## config.mk

```make
export PLATFORM = asap7
export DESIGN_NAME = thread_scheduler
export DESIGN_NICKNAME = d
export VERILOG_FILES = /design/src/rtl/thread_scheduler.sv
export SDC_FILE = /design/constraint.sdc
export NUM_CORES = 1
export LEC_CHECK = 0
export BUFFER_PORTS_ARGS = -buffer_cell BUFx3_ASAP7_75t_R
export CAP_MARGIN = 30
export CORE_UTILIZATION = 30
export CORNER = BC
export CTS_CLUSTER_DIAMETER = 15
export CTS_CLUSTER_SIZE = 30
export DETAILED_ROUTE_END_ITERATION = 7
export PLACE_DENSITY = 0.61
export SYNTH_ARGS = -nofsm -noshare
export SYNTH_HDL_FRONTEND = slang
export SYNTH_SLANG_ARGS = --single-unit
```

## constraint.sdc

```tcl
# times in ps, capacitances in fF
create_clock -name clk -period 418 [get_ports clk]
set_input_delay 41.8 -clock clk [delete_from_list [all_inputs] [get_ports clk]]
set_output_delay 41.8 -clock clk [all_outputs]
set_load 10 [all_outputs]
```

## src/rtl/thread_scheduler.sv

```systemverilog
// thread_scheduler: round-robin issue sequencer for one compute block's
// per-thread register file. It accepts a launch (thread count, block index),
// rotates the read-context select over live threads, delays every issued
// thread ID through a WB_LAT-deep writeback tracker, and handles thread exit,
// kernel drain and a one-cycle completion pulse.
//
// Optional feature: define THREAD_SCHED_BARRIER_EN to build the block-wide
// barrier (arrived mask plus release). When it is undefined the barrier input
// is ignored and every live thread is always eligible.

module thread_scheduler #(
  parameter int NUM_THREADS = 16,
  parameter int TID_W       = 5,
  parameter int WB_LAT      = 3
) (
  input  logic             clk,
  input  logic             rst_n,
  input  logic             launch_valid,
  output logic             launch_ready,
  input  logic [TID_W-1:0] launch_count,
  input  logic [31:0]      launch_bidx,
  input  logic             stall,
  input  logic             thread_exit,
  input  logic             barrier,
  output logic             issue_valid,
  output logic [TID_W-1:0] thread_read,
  output logic             wb_valid,
  output logic [TID_W-1:0] thread_write,
  output logic [31:0]      bIdx,
  output logic             busy,
  output logic             kernel_done
);

  // Bits needed to index a thread context inside the live masks.
  localparam int IDX_W = (NUM_THREADS > 1) ? $clog2(NUM_THREADS) : 1;

  // One-hot marker of the oldest (tail) writeback slot.
  localparam logic [WB_LAT-1:0] TAIL_BIT = WB_LAT'(1) << (WB_LAT - 1);

  typedef enum logic [1:0] {
    S_IDLE  = 2'd0,
    S_RUN   = 2'd1,
    S_DRAIN = 2'd2,
    S_DONE  = 2'd3
  } state_t;

  state_t                 state;
  logic [NUM_THREADS-1:0] active_reg;
  logic [NUM_THREADS-1:0] active_next;
  logic [NUM_THREADS-1:0] elig;
  logic [NUM_THREADS-1:0] launch_mask;
  logic [TID_W-1:0]       ptr_reg;
  logic [TID_W-1:0]       ptr_next;
  logic                   issue_valid_reg;
  logic [31:0]            bidx_reg;
  logic                   kernel_done_reg;
  logic                   fire;

  // Writeback tracker: stage 0 is the head, stage WB_LAT-1 is the tail.
  logic [WB_LAT-1:0]      wb_v_reg;
  logic [TID_W-1:0]       wb_t_reg [WB_LAT];
  logic                   wb_upstream_busy;

`ifdef THREAD_SCHED_BARRIER_EN
  logic [NUM_THREADS-1:0] arrived_reg;
  logic [NUM_THREADS-1:0] arrived_next;
`else
  // Barrier hint has no meaning without the barrier logic.
  logic unused_barrier;
  assign unused_barrier = barrier;
`endif

  // An issue only fires in RUN on a non-stalled cycle; issue_valid_reg is
  // high exactly while in RUN.
  assign fire = issue_valid_reg && !stall;

  // Launch mask: the lowest launch_count contexts are live. Counts above
  // NUM_THREADS saturate naturally because the mask has only NUM_THREADS bits.
  genvar gi;
  generate
    for (gi = 0; gi < NUM_THREADS; gi++) begin : g_launch_mask
      assign launch_mask[gi] = (32'(gi) < 32'(launch_count));
    end
  endgenerate

  // Apply this cycle's exit/barrier to the masks and derive the eligible set,
  // releasing the barrier when every live thread has arrived.
  always_comb begin
    active_next = active_reg;
    if (fire && thread_exit) begin
      active_next[ptr_reg[IDX_W-1:0]] = 1'b0;
    end
`ifdef THREAD_SCHED_BARRIER_EN
    arrived_next = arrived_reg;
    // Exit takes priority over a barrier on the same instruction.
    if (fire && barrier && !thread_exit) begin
      arrived_next[ptr_reg[IDX_W-1:0]] = 1'b1;
    end
    elig = active_next & ~arrived_next;
    if ((active_next != '0) && (elig == '0)) begin
      arrived_next = '0;
      elig         = active_next;
    end
`else
    elig = active_next;
`endif
  end

  // Round-robin pick: lowest eligible index above ptr, else wrap to the
  // lowest eligible index; hold ptr if nothing is eligible (kernel ending).
  always_comb begin
    logic             hi_found;
    logic             lo_found;
    logic [TID_W-1:0] hi_idx;
    logic [TID_W-1:0] lo_idx;
    hi_found = 1'b0;
    lo_found = 1'b0;
    hi_idx   = '0;
    lo_idx   = '0;
    for (int i = 0; i < NUM_THREADS; i++) begin
      if (elig[i] && !lo_found) begin
        lo_found = 1'b1;
        lo_idx   = TID_W'(i);
      end
      if (elig[i] && !hi_found && (32'(i) > 32'(ptr_reg))) begin
        hi_found = 1'b1;
        hi_idx   = TID_W'(i);
      end
    end
    if (hi_found) begin
      ptr_next = hi_idx;
    end else if (lo_found) begin
      ptr_next = lo_idx;
    end else begin
      ptr_next = ptr_reg;
    end
  end

  // Writeback tracker stages: shift on every non-stalled cycle, head takes
  // {fire, ptr} so the write select lines up with the retiring instruction.
  generate
    for (gi = 0; gi < WB_LAT; gi++) begin : g_wb_stage
      if (gi == 0) begin : g_head
        // Head stage captures the current issue slot.
        always_ff @(posedge clk or negedge rst_n) begin
          if (!rst_n) begin
            wb_v_reg[gi] <= 1'b0;
            wb_t_reg[gi] <= '0;
          end else if (!stall) begin
            wb_v_reg[gi] <= fire;
            wb_t_reg[gi] <= ptr_reg;
          end
        end
      end else begin : g_body
        // Body stage advances the previous stage's entry.
        always_ff @(posedge clk or negedge rst_n) begin
          if (!rst_n) begin
            wb_v_reg[gi] <= 1'b0;
            wb_t_reg[gi] <= '0;
          end else if (!stall) begin
            wb_v_reg[gi] <= wb_v_reg[gi-1];
            wb_t_reg[gi] <= wb_t_reg[gi-1];
          end
        end
      end
    end
  endgenerate

  // Any valid entry ahead of the tail means the pipeline is not empty after
  // the next shift (no new issues enter during DRAIN).
  assign wb_upstream_busy = |(wb_v_reg & ~TAIL_BIT);

  // Kernel control FSM with registered issue/done/bIdx outputs.
  always_ff @(posedge clk or negedge rst_n) begin
    if (!rst_n) begin
      state           <= S_IDLE;
      active_reg      <= '0;
      ptr_reg         <= '0;
      issue_valid_reg <= 1'b0;
      bidx_reg        <= '0;
      kernel_done_reg <= 1'b0;
`ifdef THREAD_SCHED_BARRIER_EN
      arrived_reg     <= '0;
`endif
    end else begin
      case (state)
        S_IDLE: begin
          if (launch_valid && (launch_count != '0)) begin
            active_reg      <= launch_mask;
            ptr_reg         <= '0;
            bidx_reg        <= launch_bidx;
            issue_valid_reg <= 1'b1;
            state           <= S_RUN;
`ifdef THREAD_SCHED_BARRIER_EN
            arrived_reg     <= '0;
`endif
          end
        end
        S_RUN: begin
          if (fire) begin
            active_reg <= active_next;
            ptr_reg    <= ptr_next;
`ifdef THREAD_SCHED_BARRIER_EN
            arrived_reg <= arrived_next;
`endif
            if (active_next == '0) begin
              issue_valid_reg <= 1'b0;
              state           <= S_DRAIN;
            end
          end
        end
        S_DRAIN: begin
          // Leave once the tail entry retires on this non-stalled shift.
          if (!stall && !wb_upstream_busy) begin
            kernel_done_reg <= 1'b1;
            state           <= S_DONE;
          end
        end
        S_DONE: begin
          kernel_done_reg <= 1'b0;
          state           <= S_IDLE;
        end
        default: begin
          state <= S_IDLE;
        end
      endcase
    end
  end

  assign launch_ready = (state == S_IDLE);
  assign busy         = (state != S_IDLE);
  assign issue_valid  = issue_valid_reg;
  assign thread_read  = ptr_reg;
  assign wb_valid     = wb_v_reg[WB_LAT-1];
  assign thread_write = wb_t_reg[WB_LAT-1];
  assign bIdx         = bidx_reg;
  assign kernel_done  = kernel_done_reg;

endmodule
```

## asap7_excerpts/config.mk

```make
# From asap7/config.mk (excerpt)
# A value set with ?= is a default, which the design's own settings replace.
export DONT_USE_CELLS          = *x1p*_ASAP7* *xp*_ASAP7*
export DONT_USE_CELLS          += SDF* ICG*
export IO_PLACER_H             ?= M4
export IO_PLACER_V             ?= M5
export PLACE_DENSITY ?= 0.60
export MIN_ROUTING_LAYER       ?= M2
export MIN_CLK_ROUTING_LAYER   ?= M4
export MAX_ROUTING_LAYER       ?= M7
```

## asap7_excerpts/tech.lef

```lef
# From asap7/lef/asap7_tech_1x_201209.lef (excerpt)
LAYER M1
  TYPE ROUTING ;
  DIRECTION VERTICAL ;
  PITCH 0.036 ;
  WIDTH 0.018 ;
END M1
LAYER M2
  TYPE ROUTING ;
  DIRECTION HORIZONTAL ;
  WIDTH 0.018 ;
  PITCH 0.045 0.036 ;
END M2
LAYER M3
  TYPE ROUTING ;
  DIRECTION VERTICAL ;
  PITCH 0.036 ;
  WIDTH 0.018 ;
END M3
LAYER M4
  TYPE ROUTING ;
  DIRECTION HORIZONTAL ;
  PITCH 0.048 ;
  WIDTH 0.024 ;
END M4
LAYER M5
  TYPE ROUTING ;
  DIRECTION VERTICAL ;
  PITCH 0.048 ;
  WIDTH 0.024 ;
END M5
LAYER M6
  TYPE ROUTING ;
  DIRECTION HORIZONTAL ;
  PITCH 0.064 ;
  WIDTH 0.032 ;
END M6
LAYER M7
  TYPE ROUTING ;
  DIRECTION VERTICAL ;
  PITCH 0.064 ;
  WIDTH 0.032 ;
  TYPE ROUTING ;
  DIRECTION VERTICAL ;
END M7
# From asap7/lef/asap7sc7p5t_28_R_1x_220121a.lef (excerpt)
SITE asap7sc7p5t
  CLASS CORE ;
  SIZE 0.054 BY 0.270 ;
END asap7sc7p5t
```

## asap7_excerpts/setRC.tcl

```tcl
# From asap7/setRC.tcl (excerpt)
# Resistance in kohm and capacitance in fF, per um of wire. Final timing uses extracted values instead.
set_layer_rc -layer M2 -resistance 4.62311E-02 -capacitance 1.84542E-01
set_layer_rc -layer M3 -resistance 3.63251E-02 -capacitance 1.53955E-01
set_layer_rc -layer M4 -resistance 2.03083E-02 -capacitance 1.89434E-01
set_layer_rc -layer M5 -resistance 1.93005E-02 -capacitance 1.71593E-01
set_layer_rc -layer M6 -resistance 1.18619E-02 -capacitance 1.76146E-01
set_layer_rc -layer M7 -resistance 1.25311E-02 -capacitance 1.47030E-01
set_wire_rc -signal -resistance 3.23151E-02 -capacitance 1.73323E-01
set_wire_rc -clock -resistance 5.13971E-02 -capacitance 1.44549E-01
```

## asap7_excerpts/cells.lib

```liberty
/* Excerpt of the cell library that the flow read, with its values unchanged. It holds, for a
   selection of cell families, the type with the most instances after synthesis (run 1). It also
   covers part of the worst setup path after layout (run 1). Some of that path's arcs have their
   delay table, in full. All files have the units and conditions of the first. Everything else is
   left out. */
/* asap7/lib/NLDM/asap7sc7p5t_AO_RVT_FF_nldm_211120.lib.gz */
library (asap7sc7p5t_AO_RVT_FF_nldm_211120) {
  delay_model : table_lookup;
  capacitive_load_unit (1,ff);
  leakage_power_unit : "1pW";
  time_unit : "1ps";
  voltage_unit : "1V";
  input_threshold_pct_fall : 50;
  input_threshold_pct_rise : 50;
  nom_temperature : 0;
  nom_voltage : 0.77;
  output_threshold_pct_fall : 50;
  output_threshold_pct_rise : 50;
  slew_lower_threshold_pct_fall : 10;
  slew_lower_threshold_pct_rise : 10;
  slew_upper_threshold_pct_fall : 90;
  slew_upper_threshold_pct_rise : 90;
  operating_conditions (PVT_0P77V_0C) {
    process : 1;
    temperature : 0;
    voltage : 0.77;
  }
  cell (AO21x1_ASAP7_75t_R) {
    area : 0.08748;
    leakage_power () {
      value : 82.0151;
    }
    pin (Y) {
      direction : output;
      function : "(A1 * A2) + (B)";
    }
    pin (A1) {
      direction : input;
      capacitance : 0.620008;
      rise_capacitance : 0.620008;
      fall_capacitance : 0.611597;
    }
    pin (A2) {
      direction : input;
      capacitance : 0.634173;
      rise_capacitance : 0.634173;
      fall_capacitance : 0.634001;
    }
    pin (B) {
      direction : input;
      capacitance : 0.634463;
      rise_capacitance : 0.626818;
      fall_capacitance : 0.634463;
    }
  }
}
/* asap7/lib/NLDM/asap7sc7p5t_INVBUF_RVT_FF_nldm_220122.lib.gz */
library (asap7sc7p5t_INVBUF_RVT_FF_nldm_211120) {
  cell (INVx1_ASAP7_75t_R) {
    area : 0.04374;
    leakage_power () {
      value : 32.6162;
    }
    pin (Y) {
      direction : output;
      function : "!A";
    }
    pin (A) {
      direction : input;
      capacitance : 0.683716;
      rise_capacitance : 0.683678;
      fall_capacitance : 0.683716;
    }
  }
}
/* asap7/lib/NLDM/asap7sc7p5t_SIMPLE_RVT_FF_nldm_211120.lib.gz */
library (asap7sc7p5t_SIMPLE_RVT_FF_nldm_250407) {
  lu_table_template (delay_template_7x7) {
    variable_1 : input_net_transition;
    variable_2 : total_output_net_capacitance;
  }
  cell (AND2x2_ASAP7_75t_R) {
    area : 0.08748;
    cell_leakage_power : 91.3895;
    leakage_power () {
      value : 91.3895;
    }
    pin (Y) {
      direction : output;
      function : "(A * B)";
    }
    pin (A) {
      direction : input;
      capacitance : 0.565527;
      rise_capacitance : 0.565527;
      fall_capacitance : 0.554236;
    }
    pin (B) {
      direction : input;
      capacitance : 0.577011;
      rise_capacitance : 0.576139;
      fall_capacitance : 0.577011;
    }
  }
  cell (AND5x2_ASAP7_75t_R) {
    area : 0.2916;
    pin (Y) {
      direction : output;
      function : "(A * B * C * D * E)";
      timing () {
        related_pin : "D";
        timing_sense : positive_unate;
        timing_type : combinational;
        cell_rise (delay_template_7x7) {
          index_1 ("5, 10, 20, 40, 80, 160, 320");
          index_2 ("5.76, 11.52, 23.04, 46.08, 92.16, 184.32, 368.64");
          values ( \
            "35.7028, 44.7814, 60.9425, 91.6865, 152.499, 273.962, 516.817", \
            "36.7205, 45.7916, 61.9749, 92.7058, 153.518, 274.973, 517.808", \
            "38.3119, 47.3859, 63.571, 94.3073, 155.121, 276.579, 519.412", \
            "40.7251, 49.857, 66.0272, 96.7995, 157.612, 279.085, 521.926", \
            "43.8366, 53.1216, 69.5145, 100.393, 161.228, 282.671, 525.494", \
            "47.8755, 57.3034, 73.8144, 104.893, 165.951, 287.387, 530.262", \
            "51.7123, 61.6117, 78.4196, 109.616, 170.697, 292.464, 535.357" \
          );
        }
      }
    }
    pin (A) {
      direction : input;
      capacitance : 1.08663;
      rise_capacitance : 1.08328;
      fall_capacitance : 1.08663;
    }
    pin (B) {
      direction : input;
      capacitance : 1.0386;
      rise_capacitance : 1.0386;
      fall_capacitance : 1.00759;
    }
    pin (C) {
      direction : input;
      capacitance : 1.07039;
      rise_capacitance : 1.07039;
      fall_capacitance : 1.03911;
    }
    pin (D) {
      direction : input;
      capacitance : 1.03709;
      rise_capacitance : 1.03709;
      fall_capacitance : 1.00225;
    }
    pin (E) {
      direction : input;
      capacitance : 1.02537;
      rise_capacitance : 1.02537;
      fall_capacitance : 0.990492;
    }
  }
  cell (NAND2x1_ASAP7_75t_R) {
    area : 0.08748;
    cell_leakage_power : 73.0228;
    leakage_power () {
      value : 73.0228;
    }
    pin (Y) {
      direction : output;
      function : "(!A) + (!B)";
    }
    pin (A) {
      direction : input;
      capacitance : 1.07898;
      rise_capacitance : 1.07898;
      fall_capacitance : 1.04531;
    }
    pin (B) {
      direction : input;
      capacitance : 1.08055;
      rise_capacitance : 1.07894;
      fall_capacitance : 1.08055;
    }
  }
}
/* asap7/lib/NLDM/asap7sc7p5t_SEQ_RVT_FF_nldm_220123.lib */
library (asap7sc7p5t_SEQ_RVT_FF_nldm_220123) {
  lu_table_template (delay_template_7x7) {
    variable_1 : input_net_transition;
    variable_2 : total_output_net_capacitance;
  }
  cell (DFFASRHQNx1_ASAP7_75t_R) {
    area : 0.37908;
    leakage_power () {
      value : 190.671;
    }
    pin (QN) {
      direction : output;
      function : "IQN";
      timing () {
        related_pin : "CLK";
        timing_sense : non_unate;
        timing_type : rising_edge;
        cell_fall (delay_template_7x7) {
          index_1 ("5, 10, 20, 40, 80, 160, 320");
          index_2 ("0.72, 1.44, 2.88, 5.76, 11.52, 23.04, 46.08");
          values ( \
            "36.5224, 40.4407, 46.7566, 56.3899, 71.9257, 99.6584, 153.253", \
            "38.0546, 41.9779, 48.2945, 57.9249, 73.4601, 101.169, 154.744", \
            "40.8568, 44.7739, 51.0991, 60.73, 76.2625, 103.966, 157.508", \
            "45.0069, 48.9207, 55.2367, 64.8754, 80.4174, 108.155, 161.747", \
            "50.5199, 54.4289, 60.7485, 70.3828, 85.9414, 113.695, 167.257", \
            "57.7569, 61.6462, 67.9493, 77.5765, 93.1119, 120.851, 174.49", \
            "66.8251, 70.6945, 76.9778, 86.5942, 102.135, 129.85, 183.41" \
          );
        }
      }
    }
    pin (CLK) {
      direction : input;
      capacitance : 0.503152;
      rise_capacitance : 0.503152;
      fall_capacitance : 0.502958;
    }
    pin (D) {
      direction : input;
      capacitance : 0.623429;
      rise_capacitance : 0.623429;
      fall_capacitance : 0.620511;
    }
    pin (RESETN) {
      direction : input;
      capacitance : 0.802909;
      rise_capacitance : 0.802909;
      fall_capacitance : 0.800303;
    }
    pin (SETN) {
      direction : input;
      capacitance : 1.16446;
      rise_capacitance : 1.16211;
      fall_capacitance : 1.16446;
    }
    ff (IQN,IQNN) {
      clear : "!SETN";
      clocked_on : "CLK";
      next_state : "!D";
      preset : "!RESETN";
    }
  }
}
```

# ---- Cells and area after synthesis (run 1), for the excerpt's cell types
# cell_type n total_area_um2
set synth_cell_usage {}
lappend synth_cell_usage {AO21x1 84 7.348}
lappend synth_cell_usage {DFFASRHQNx1 71 26.915}
lappend synth_cell_usage {INVx1 61 2.668}
lappend synth_cell_usage {AND2x2 58 5.074}
lappend synth_cell_usage {NAND2x1 39 3.412}
lappend synth_cell_usage {AND5x2 3 0.875}
lappend synth_cell_usage {{types not in the excerpt (30)} 180 18.035}
lappend synth_cell_usage {total 496 64.327}

# ---- Worst setup path after layout (run 1), arc by arc
# Extracted parasitics: loads include the wires, and delays are computed at the effective capacitance, not at the whole load.
dict set report layout_path_start {
  path_type {reg-to-reg}
  launch_clk_at_ps 47.0
}
# cell_type arc edges wire_delay_in_ps in_slew_ps fanout output_load_fF arc_delay_ps t_out_ps
set layout_path_arcs {}
lappend layout_path_arcs {DFFASRHQNx1 {CLK -> QN} {rise -> fall} 0.0 18.0 18 16.12 85.4 132.4}
lappend layout_path_arcs {NOR2x1 {B -> Y} {fall -> rise} 1.7 94.5 3 2.19 24.5 158.6}
lappend layout_path_arcs {AND4x1 {D -> Y} {rise -> rise} 0.1 33.1 9 8.92 47.7 206.3}
lappend layout_path_arcs {AO221x1 {B2 -> Y} {rise -> rise} 1.4 62.6 3 2.27 29.6 237.4}
lappend layout_path_arcs {AND3x1 {A -> Y} {rise -> rise} 0.1 19.2 4 3.55 28.4 265.8}
lappend layout_path_arcs {AND5x2 {D -> Y} {rise -> rise} 0.3 26.0 3 3.39 35.0 301.1}
lappend layout_path_arcs {AO21x1 {A2 -> Y} {rise -> rise} 1.1 18.9 5 3.95 24.6 326.8}
lappend layout_path_arcs {AO32x1 {B1 -> Y} {rise -> rise} 0.8 27.5 1 0.80 22.8 350.5}
dict set report layout_path_end {
  t_arrival_ps 350.5
  required_ps 453.9
  path_slack_ps 103.4
}

==> impl_results.md, run 1 <==
- Status: complete, no violations
- Post-route cell area: 77.6 um^2
- Vias per cell: 6.66
- First-pass GRT wire length: between 2000 and 2500 um
- Standby leakage power: 39.0 nW
- Vias after detailed routing: 4947
- Clock buffer depth: 2
- Register Area: 26.9 um^2
- Total GRT Usage: 0.0653
- Buffers & Inverters on Critical Path: 0
- GRT Residual Overflow: 0
- Vias in the first global route: 4805
- Drt drc: 0
- Fraction of the cycle the final worst path needs: 0.753
- Total power: 1.70 mW
- Routed wire length: between 1000 and 1500 um
- Core area: between 200 and 250 um^2
- Pins over their slew limit: 0
- Initial core utilization: 0.308
- Largest net degree at the start of global routing: 39
- Final Hold Slack: 9.32 ps
- CTS Buf Count: 9
- Final setup viols: 0
- Critical path cell sequence: NOR2x1 -> AND4x1 -> AO221x1 -> AND3x1 -> AND5x2 -> AO21x1 -> AO32x1
- Crit start category: flip-flop
- Post-Syn Area per Cell: around 0.13 um^2
- Post-DRT Antenna Nets: 0
- Unrepaired setup endpoints after global routing: no
- Least-Margin Pin Slew: roughly 190 ps
- Max_cap viols: 0
- F_max: 3180 MHz
- Critical path type: reg -> reg
- Die Y: 16.6 um
- Arrival time at the worst endpoint: 351 ps
- Synth-to-layout area growth: 20.7%
- Hold path start: stall
- DP HPWL: 1120 um
- Seq/Total Area, Yosys: 0.418
- DR WL/cell: between 1.5 and 2 um
- Ratio of cells with drive above 1 in the final layout: 0.352
- Clock skew: 3.13 ps
- Fillcell total: 1010
- Post-CTS sizing: 0
- Clock Latency Late Sink: 48 ps
- Drt pass-1 iters: 4
- Die area: 277 um^2
- CP Max Fanout: 18
- CTS tree: built
- Crit end category: flip-flop
- IO Port Bufs: 86
- Relative slew slack: 0.418
- Final std cells w/o fill: between 700 and 800
- Cell Area, Synth: 64.3 um^2
- CP required: 454 ps
- Placed Cells: 726
- Row count: between 50 and 60
- Iteration-0 DRC Markers: just under 90
- Synth Instances: 496
- Final #Nets: 675
- Post-DP Area: about 76 um^2
- IO Count: 90
- Critical-path top delay cell: DFFASRHQNx1
- PwrDens: 21900 mW/mm^2
- Die Width: about 17 um
- CP peak stage delay: roughly 85 ps
- Final Hold Fails: 0
- Reg-to-reg startpoint: thread_read[3]$_DFFE_PN0P_
- Hold crit path type: in -> reg
- Yosys Warn Count: 1
- Setup TNS Final: 0 ps
- Cell variety after synth: 36
- R2R setup slack: 103 ps
- Min Tclk post-route: 315 ps
- CTS Root Buffer Type: BUFx4
- H-tree levels: 3
- Cell family with most CP delay: simple AND/OR/NAND/NOR gates
- Worst-path clk slew: 19 ps
- Gpl congestion: 0.582
- Synthesized flop and latch total: between 70 and 80
- VDD IR max: 3.52 mV
- Critical R2R Capture: thread_read[0]$_DFFE_PN0P_
- Ant diodes: 0
- Hold Path Sink: wb_v_reg[1]$_DFFE_PN0N_
- Multi-input gate area: 31.5 um^2
- Worst reg-to-reg path cell count: 7
- Worst Setup SP: thread_read[3]$_DFFE_PN0P_
- WHS Path Cells: 2
- Max FFs per register: 32
- Total clock sinks: ~70
[per-layer routing]
layer,global-route usage,routed length [um],vias up
M7,0,0,-
M6,0,0,0
M5,0.0171,41,0
M4,0.0390,205,46
M3,0.127,684,345
M2,0.137,535,2700
M1,-,-,1856
[timing repair]
item / 4_1_cts / 5_1_grt
hold buffers: 0 / 1
endpoints found under the setup margin: 0 / 0
endpoints found under the hold margin: 0 / 6
setup buffers: 0 / 0
[cells in the final DEF (no fill, tap or decap), types with 4 or more instances in the layout]
cell         count
BUFx3           86
OR3x1           14
INVx3            4
OAI21x1          4
OR2x2           10
AO21x1          84
AOI21x1         18
BUFx4            9
TIEHIx1         71
DFFASRHQNx1     71
AO32x1           6
NOR2x1           9
OA21x2          27
INVx1           61
AND3x1          11
AND4x1          10
OA211x2         12
NAND2x1         39
AND2x2          58
[metrics by stage]
| step | util | worst slack (ps) |
|---|---|---|
| after floorplan | - | 143 |
| after global placement | 0.360 | 112 |
| after detailed placement | 0.362 | 109 |
| after CTS | 0.372 | 107 |
| after global routing | 0.372 | 96.4 |
| final | 0.372 | 103 |
[synth_stat cells (all sizes together)]
cell type / number / area, um^2
NAND2: 39 / 3.41
AOI22: 1 / 0.146
AOI21: 18 / 2.10
OA21: 27 / 2.76
TIEHI: 1 / 0.0437
DFFASRHQN: 71 / 26.9
NAND3: 1 / 0.160
OR2: 10 / 0.875
INV: 66 / 2.99
AO221: 3 / 0.437
AND3: 11 / 0.962
OR5: 3 / 0.350
BUF: 34 / 2.86
AO22: 1 / 0.131
NOR2: 10 / 0.933
OR4: 2 / 0.204
AO21: 85 / 7.45
OA211: 12 / 1.40
AND5: 3 / 0.875
AO32: 6 / 0.700
AND2: 58 / 5.07
TIELO: 1 / 0.0437
OAI21: 4 / 0.467
AO222: 1 / 0.175
OA22: 2 / 0.292
OR3: 14 / 1.22
NOR3: 1 / 0.160
AOI211: 1 / 0.175
AND4: 10 / 1.02
[cells by family after synthesis]
group	count (synthesis)	share of synthesized area
compound gates	161	0.252
buf+inv	100	0.0909
flops	71	0.418
other cells	2	0.00136
simple gates	162	0.237
[worst max path at each step]
stage	cells after the start	endpoint	slack [ps]
floorplan	8	active_reg[15]$_DFFE_PN0P_	143
global placement	8	thread_read[3]$_DFFE_PN0P_	112
detailed placement	7	thread_read[0]$_DFFE_PN0P_	109
CTS	7	thread_read[0]$_DFFE_PN0P_	107
global route	7	thread_read[3]$_DFFE_PN0P_	96
finish	7	thread_read[0]$_DFFE_PN0P_	103
[report_power, final]
group          internal, mW  leakage [nW]  total [mW]  switching (mW)
Combinational         0.402          29.3        1.01           0.609
Sequential            0.397          8.27       0.494          0.0963
Clock                0.0916          1.48       0.193           0.102
Total                 0.891          39.0        1.70           0.807
[final cells by class]
class,count,area share
clock inverters,5,0.00845
well taps,106,0.0398
multi-input cells,323,0.406
flip-flops and latches,71,0.347
repair buffers,88,0.102
inverters,66,0.0385
tie cells,73,0.0411
clock buffers,11,0.0178
Power figures use the tool's default switching activity.
==> run 2, diff against run 1 <==
--- a/config.mk
+++ b/config.mk
@@ -12,7 +12,7 @@
 export CTS_CLUSTER_DIAMETER = 15
 export CTS_CLUSTER_SIZE = 30
 export DETAILED_ROUTE_END_ITERATION = 7
-export PLACE_DENSITY = 0.61
+export PLACE_DENSITY = 0.63
 export SYNTH_ARGS = -nofsm -noshare
 export SYNTH_HDL_FRONTEND = slang
 export SYNTH_SLANG_ARGS = --single-unit
==> constraint.sdc (replaced) <==
# times in ps, capacitances in fF
create_clock -name clk -period 280 [get_ports clk]
set_input_delay 28 -clock clk [delete_from_list [all_inputs] [get_ports clk]]
set_output_delay 28 -clock clk [all_outputs]
set_load 10 [all_outputs]
==> impl_results.md, run 2 (synthesis results as in run 1) <==
- Vias after detailed routing: roughly 5100
- Ant diodes: 0
- CTS Buf Count: 9
- Pins over their slew limit: 0
- Largest net degree at the start of global routing: 50
- First-pass GRT wire length: 2340 um
- Routed wire length: ~1500 um
- Standby leakage power: 41.3 nW
- Synth-to-layout area growth: 24.5%
- Worst-path clk slew: roughly 17 ps
- Final Hold Fails: 0
- Clock Latency Late Sink: 48 ps
- GRT Residual Overflow: 0
- Iteration-0 DRC Markers: 127
- Commonest non-fill, non-tap cell in the layout: BUFx3
- Total GRT Usage: 0.0648
- Min Tclk post-route: 268 ps
- Crit end category: flip-flop
- Fillcell total: 1033
- Die Y: 16.6 um
- Crit start category: flip-flop
- Final #Nets: 707
- Hold crit path type: in -> reg
- Unrepaired setup endpoints after global routing: no
- Arrival time at the worst endpoint: 304 ps
- CP required: 316 ps
- F_max: 3740 MHz
- Relative slew slack: 0.681
- Ratio of cells with drive above 1 in the final layout: 0.382
- Die area: about 280 um^2
- Max_cap viols: 0
- Fraction of the cycle the final worst path needs: 0.955
- PwrDens: 32300 mW/mm^2
- Max FFs per register: 32
- Post-DRT Antenna Nets: 0
- Vias in the first global route: 4745
- IO Port Bufs: 86
- Commonest cells after routing, fill and taps aside: BUFx3 (101), AO21x1 (84), DFFASRHQNx1 (71), TIEHIx1 (71), INVx1 (61)
- Initial core utilization: 0.308
- Postcts setup bufs: 0
- Total power: 2.59 mW
- Clock skew: 3.46 ps
- Die Width: 16.6 um
- Core area: 209 um^2
- DR WL/cell: 1.94 um
- Status: complete, no violations
- CP Max Fanout: 13
- Setup TNS Final: 0 ps
- H-tree levels: 3
- Critical path type: reg -> reg
- Total clock sinks: 71
- Gpl congestion: 0.560
- Least-Margin Pin Slew: 102 ps
- Clock buffer depth: 2
- IO Count: 90
- Final setup viols: 0
- Drt drc: 0
- Row count: between 50 and 60
- Drt pass-1 iters: 4
- VDD IR max: 5.21 mV
- CTS Root Buffer Type: BUFx4
- CTS tree: built
- Vias per cell: 6.55
- DP HPWL: 1160 um
[run 2: what timing repair did]
action                     CTS  global route
hold endpoints to repair    23            12
hold buffers                 5            12
setup endpoints to repair    0             0
gates resized for setup      0             0
[run 2: worst paths after layout]
kind / from / endpoint / slack (ps) / cells past startpoint
setup / recovery: thread_read[3]$_DFFE_PN0P_ / thread_read[1]$_DFFE_PN0P_ / 12 / 8
hold / removal: launch_bidx[1] / bIdx[1]$_DFFE_PN0P_ / 3 / 3
setup reg to reg: thread_read[3]$_DFFE_PN0P_ / thread_read[1]$_DFFE_PN0P_ / 12 / 8
hold reg to reg: wb_t_reg[13]$_DFFE_PN0N_ / wb_t_reg[8]$_DFFE_PN0N_ / 40 / 1
max in group asynchronous: rst_n / bIdx[5]$_DFFE_PN0P_ / 234 / 4
min in group asynchronous: rst_n / bIdx[18]$_DFFE_PN0P_ / 11 / 4
[run 2: worst max-delay path: stages (launching register included)]
cell and delay, ps:
DFFASRHQNx1 61, BUFx3 29, NOR2x1 19, AND2x2 22, AO21x1 23, AND2x2 18, AND5x2 32, AO21x1 24
AO32x1 23
[run 2: layout make-up]
cell class              count  area [um^2]  share of cell area
clock buffers              14         1.81              0.0226
clock inverters             1        0.102             0.00127
inverters                  66         2.99              0.0373
multi-input cells         323         31.5               0.393
flip-flops and latches     71         26.9               0.336
well taps                 106         3.09              0.0386
tie cells                  73         3.19              0.0399
repair buffers            120         10.5               0.132
[run 2: per-stage QoR]
step                instance area [um^2]  setup slack [ps]  hold WS, ps   util  cells
global placement                    76.6              19.1         40.6  0.367    741
detailed placement                  77.0              18.3         34.4  0.369    742
global route                        80.1              4.80       0.0193  0.384    774
finish                              80.1              12.5         2.82  0.384    774
floorplan                           67.4              5.16         11.1      -    567
CTS                                 79.2              16.0        0.717  0.380    762
[run 2: routing by layer]
metal  part of all wire  routed length (um)  vias up  GRT usage
M6                    0                   0        0          0
M2                 0.37                 548     2774      0.134
M4                 0.12                 177       52     0.0352
M7                    0                   0        -          0
M1                    -                   -     1919          -
M5                0.027                  41        0     0.0176
M3                 0.49                 731      323      0.131
[run 2: power by group]
part	internal, mW	switching (mW)
Sequential	0.594	0.129
Combinational	0.632	0.936
Clock	0.164	0.135
==> run 3, diff against run 2 <==
--- a/config.mk
+++ b/config.mk
@@ -6,7 +6,8 @@
 export NUM_CORES = 1
 export LEC_CHECK = 0
 export BUFFER_PORTS_ARGS = -buffer_cell BUFx3_ASAP7_75t_R
-export CAP_MARGIN = 30
+export CAP_MARGIN = 20
+export CORE_MARGIN = 2
 export CORE_UTILIZATION = 30
 export CORNER = BC
 export CTS_CLUSTER_DIAMETER = 15
==> impl_results.md, run 3 (synthesis results as in run 1) <==
- Commonest cells after routing, fill and taps aside: BUFx3 (100), AO21x1 (84), DFFASRHQNx1 (71), TIEHIx1 (71), INVx1 (61)
- Max FFs per register: 32
- Final std cells w/o fill: 783
- Critical-path top delay cell: DFFASRHQNx1
- Fillcell total: 1034
- Largest net degree at the start of global routing: 72
- CTS Root Buffer Type: BUFx4
- CP Max Fanout: 8
- Postcts setup bufs: 0
- Drt pass-1 iters: 3
- Commonest non-fill, non-tap cell in the layout: BUFx3
- Die Y: around 19 um
- IO Count: 90
- Core area: roughly 210 um^2
- Least-Margin Pin Slew: 99.9 ps
- Unrepaired setup endpoints after global routing: no
- Pins over their slew limit: 0
- Total GRT Usage: 0.0547
- Vias per cell: between 6 and 7
- Total clock sinks: 71
- Die Width: about 19 um
- Critical path's most frequent cell: AO21x1
- Clock skew: 2.78 ps
- Row count: 53
- Critical path type: reg -> reg
- VDD IR max: 5.61 mV
- Clock buffer depth: 2
- Crit start category: flip-flop
- CP required: roughly 310 ps
- Final setup viols: 0
- DR WL/cell: 2.03 um
- Post-DRT Antenna Nets: 0
- Vias in the first global route: between 4000 and 5000
- Post-route cell area: 80.8 um^2
- Hold crit path type: in -> reg
- Worst reg-to-reg path cell count: 8
- Arrival time at the worst endpoint: roughly 300 ps
- Status: complete, no violations
- WHS Path Cells: 3
- Min Tclk post-route: about 270 ps
- Wire length on M3: between 700 and 800 um
- Fraction of the cycle the final worst path needs: 0.960
- Final Hold Slack: 2.78 ps
- Final Hold Fails: 0
- IO Port Bufs: 86
- Initial core utilization: 0.308
- CP peak stage delay: 70 ps
- CTS Buf Count: 9
- Dpl ws: about 16 ps
- WL M2: 594 um
- Crit end category: flip-flop
- Placed Cells: 740
- Die area: approximately 350 um^2
- Total power: 2.60 mW
- GRT Residual Overflow: 0
- F_max: 3720 MHz
- Vias after detailed routing: 5192
- Gpl congestion: 0.601
- Iteration-0 DRC Markers: 182
- Drt drc: 0
- DP HPWL: around 1200 um
- Post-DP Area: 76.6 um^2
- Standby leakage power: 41.6 nW
- Post-CTS sizing: 0
- Finished Core Util: 0.387
- PwrDens: 32200 mW/mm^2
- Clock Latency Late Sink: 47 ps
- Hold_buf cts: 2
- Final #Nets: 715
- Ant diodes: 0
- Max_cap viols: 0
- Worst-path clk slew: 18 ps
- CTS tree: built
- M4 routed WL: approximately 200 um
- First-pass GRT wire length: 2450 um
- Routed wire length: 1590 um
- Worst setup margin: around 11 ps
- Synth-to-layout area growth: 25.5%
- Relative slew slack: 0.688
- H-tree levels: 3
- Critical path cell sequence: INVx3 -> BUFx3 -> AND3x1 -> AO21x1 -> OA211x2 -> AND5x2 -> AO21x1 -> AO32x1
- Setup TNS Final: 0 ps
- Ratio of cells with drive above 1 in the final layout: 0.390
==> run 3: layer usage <==
layer	GRT usage	part of all wire
M2	0.111	0.37
M3	0.106	0.47
M4	0.0350	0.12
M5	0.0170	0.035
M6	0	0
M7	0	0
==> run 3: cell type report <==
type | count | area (um^2) | share of cell area
clock buffer | 13 | 1.74 | 0.0215
clock inverter | 3 | 0.248 | 0.00307
inverter | 66 | 2.99 | 0.0370
multi-input combinational | 323 | 31.5 | 0.390
sequential | 71 | 26.9 | 0.333
tap | 106 | 3.09 | 0.0383
tie | 73 | 3.19 | 0.0395
timing repair buffer | 128 | 11.1 | 0.138
==> run 3: worst paths after layout <==
check | to | from | slack (ps)
min in group asynchronous | bIdx[8]$_DFFE_PN0P_ | rst_n | 8
max in group asynchronous | active_reg[9]$_DFFE_PN0P_ | rst_n | 213
hold / removal | bIdx[26]$_DFFE_PN0P_ | launch_bidx[26] | 3
hold reg to reg | wb_t_reg[6]$_DFFE_PN0N_ | wb_t_reg[11]$_DFFE_PN0N_ | 42
setup reg to reg | thread_read[0]$_DFFE_PN0P_ | thread_read[2]$_DFFE_PN0P_ | 11
setup / recovery | thread_read[0]$_DFFE_PN0P_ | thread_read[2]$_DFFE_PN0P_ | 11
==> run 3: where the power goes <==
group,total (mW),internal (mW),leakage (nW),switching [mW]
Combinational,1.57,0.632,31.7,0.942
Sequential,0.724,0.594,8.27,0.130
Clock,0.306,0.163,1.63,0.143
==> run 3: worst max-delay path: cells and delay by family, from the launching register on <==
| family | cells | cell delay, ps |
|---|---|---|
| AO/OA/AOI/OAI | 4 | 96 |
| flip-flops | 1 | 70 |
| AND/OR/NAND/NOR | 2 | 51 |
| buffers and inverters | 2 | 34 |
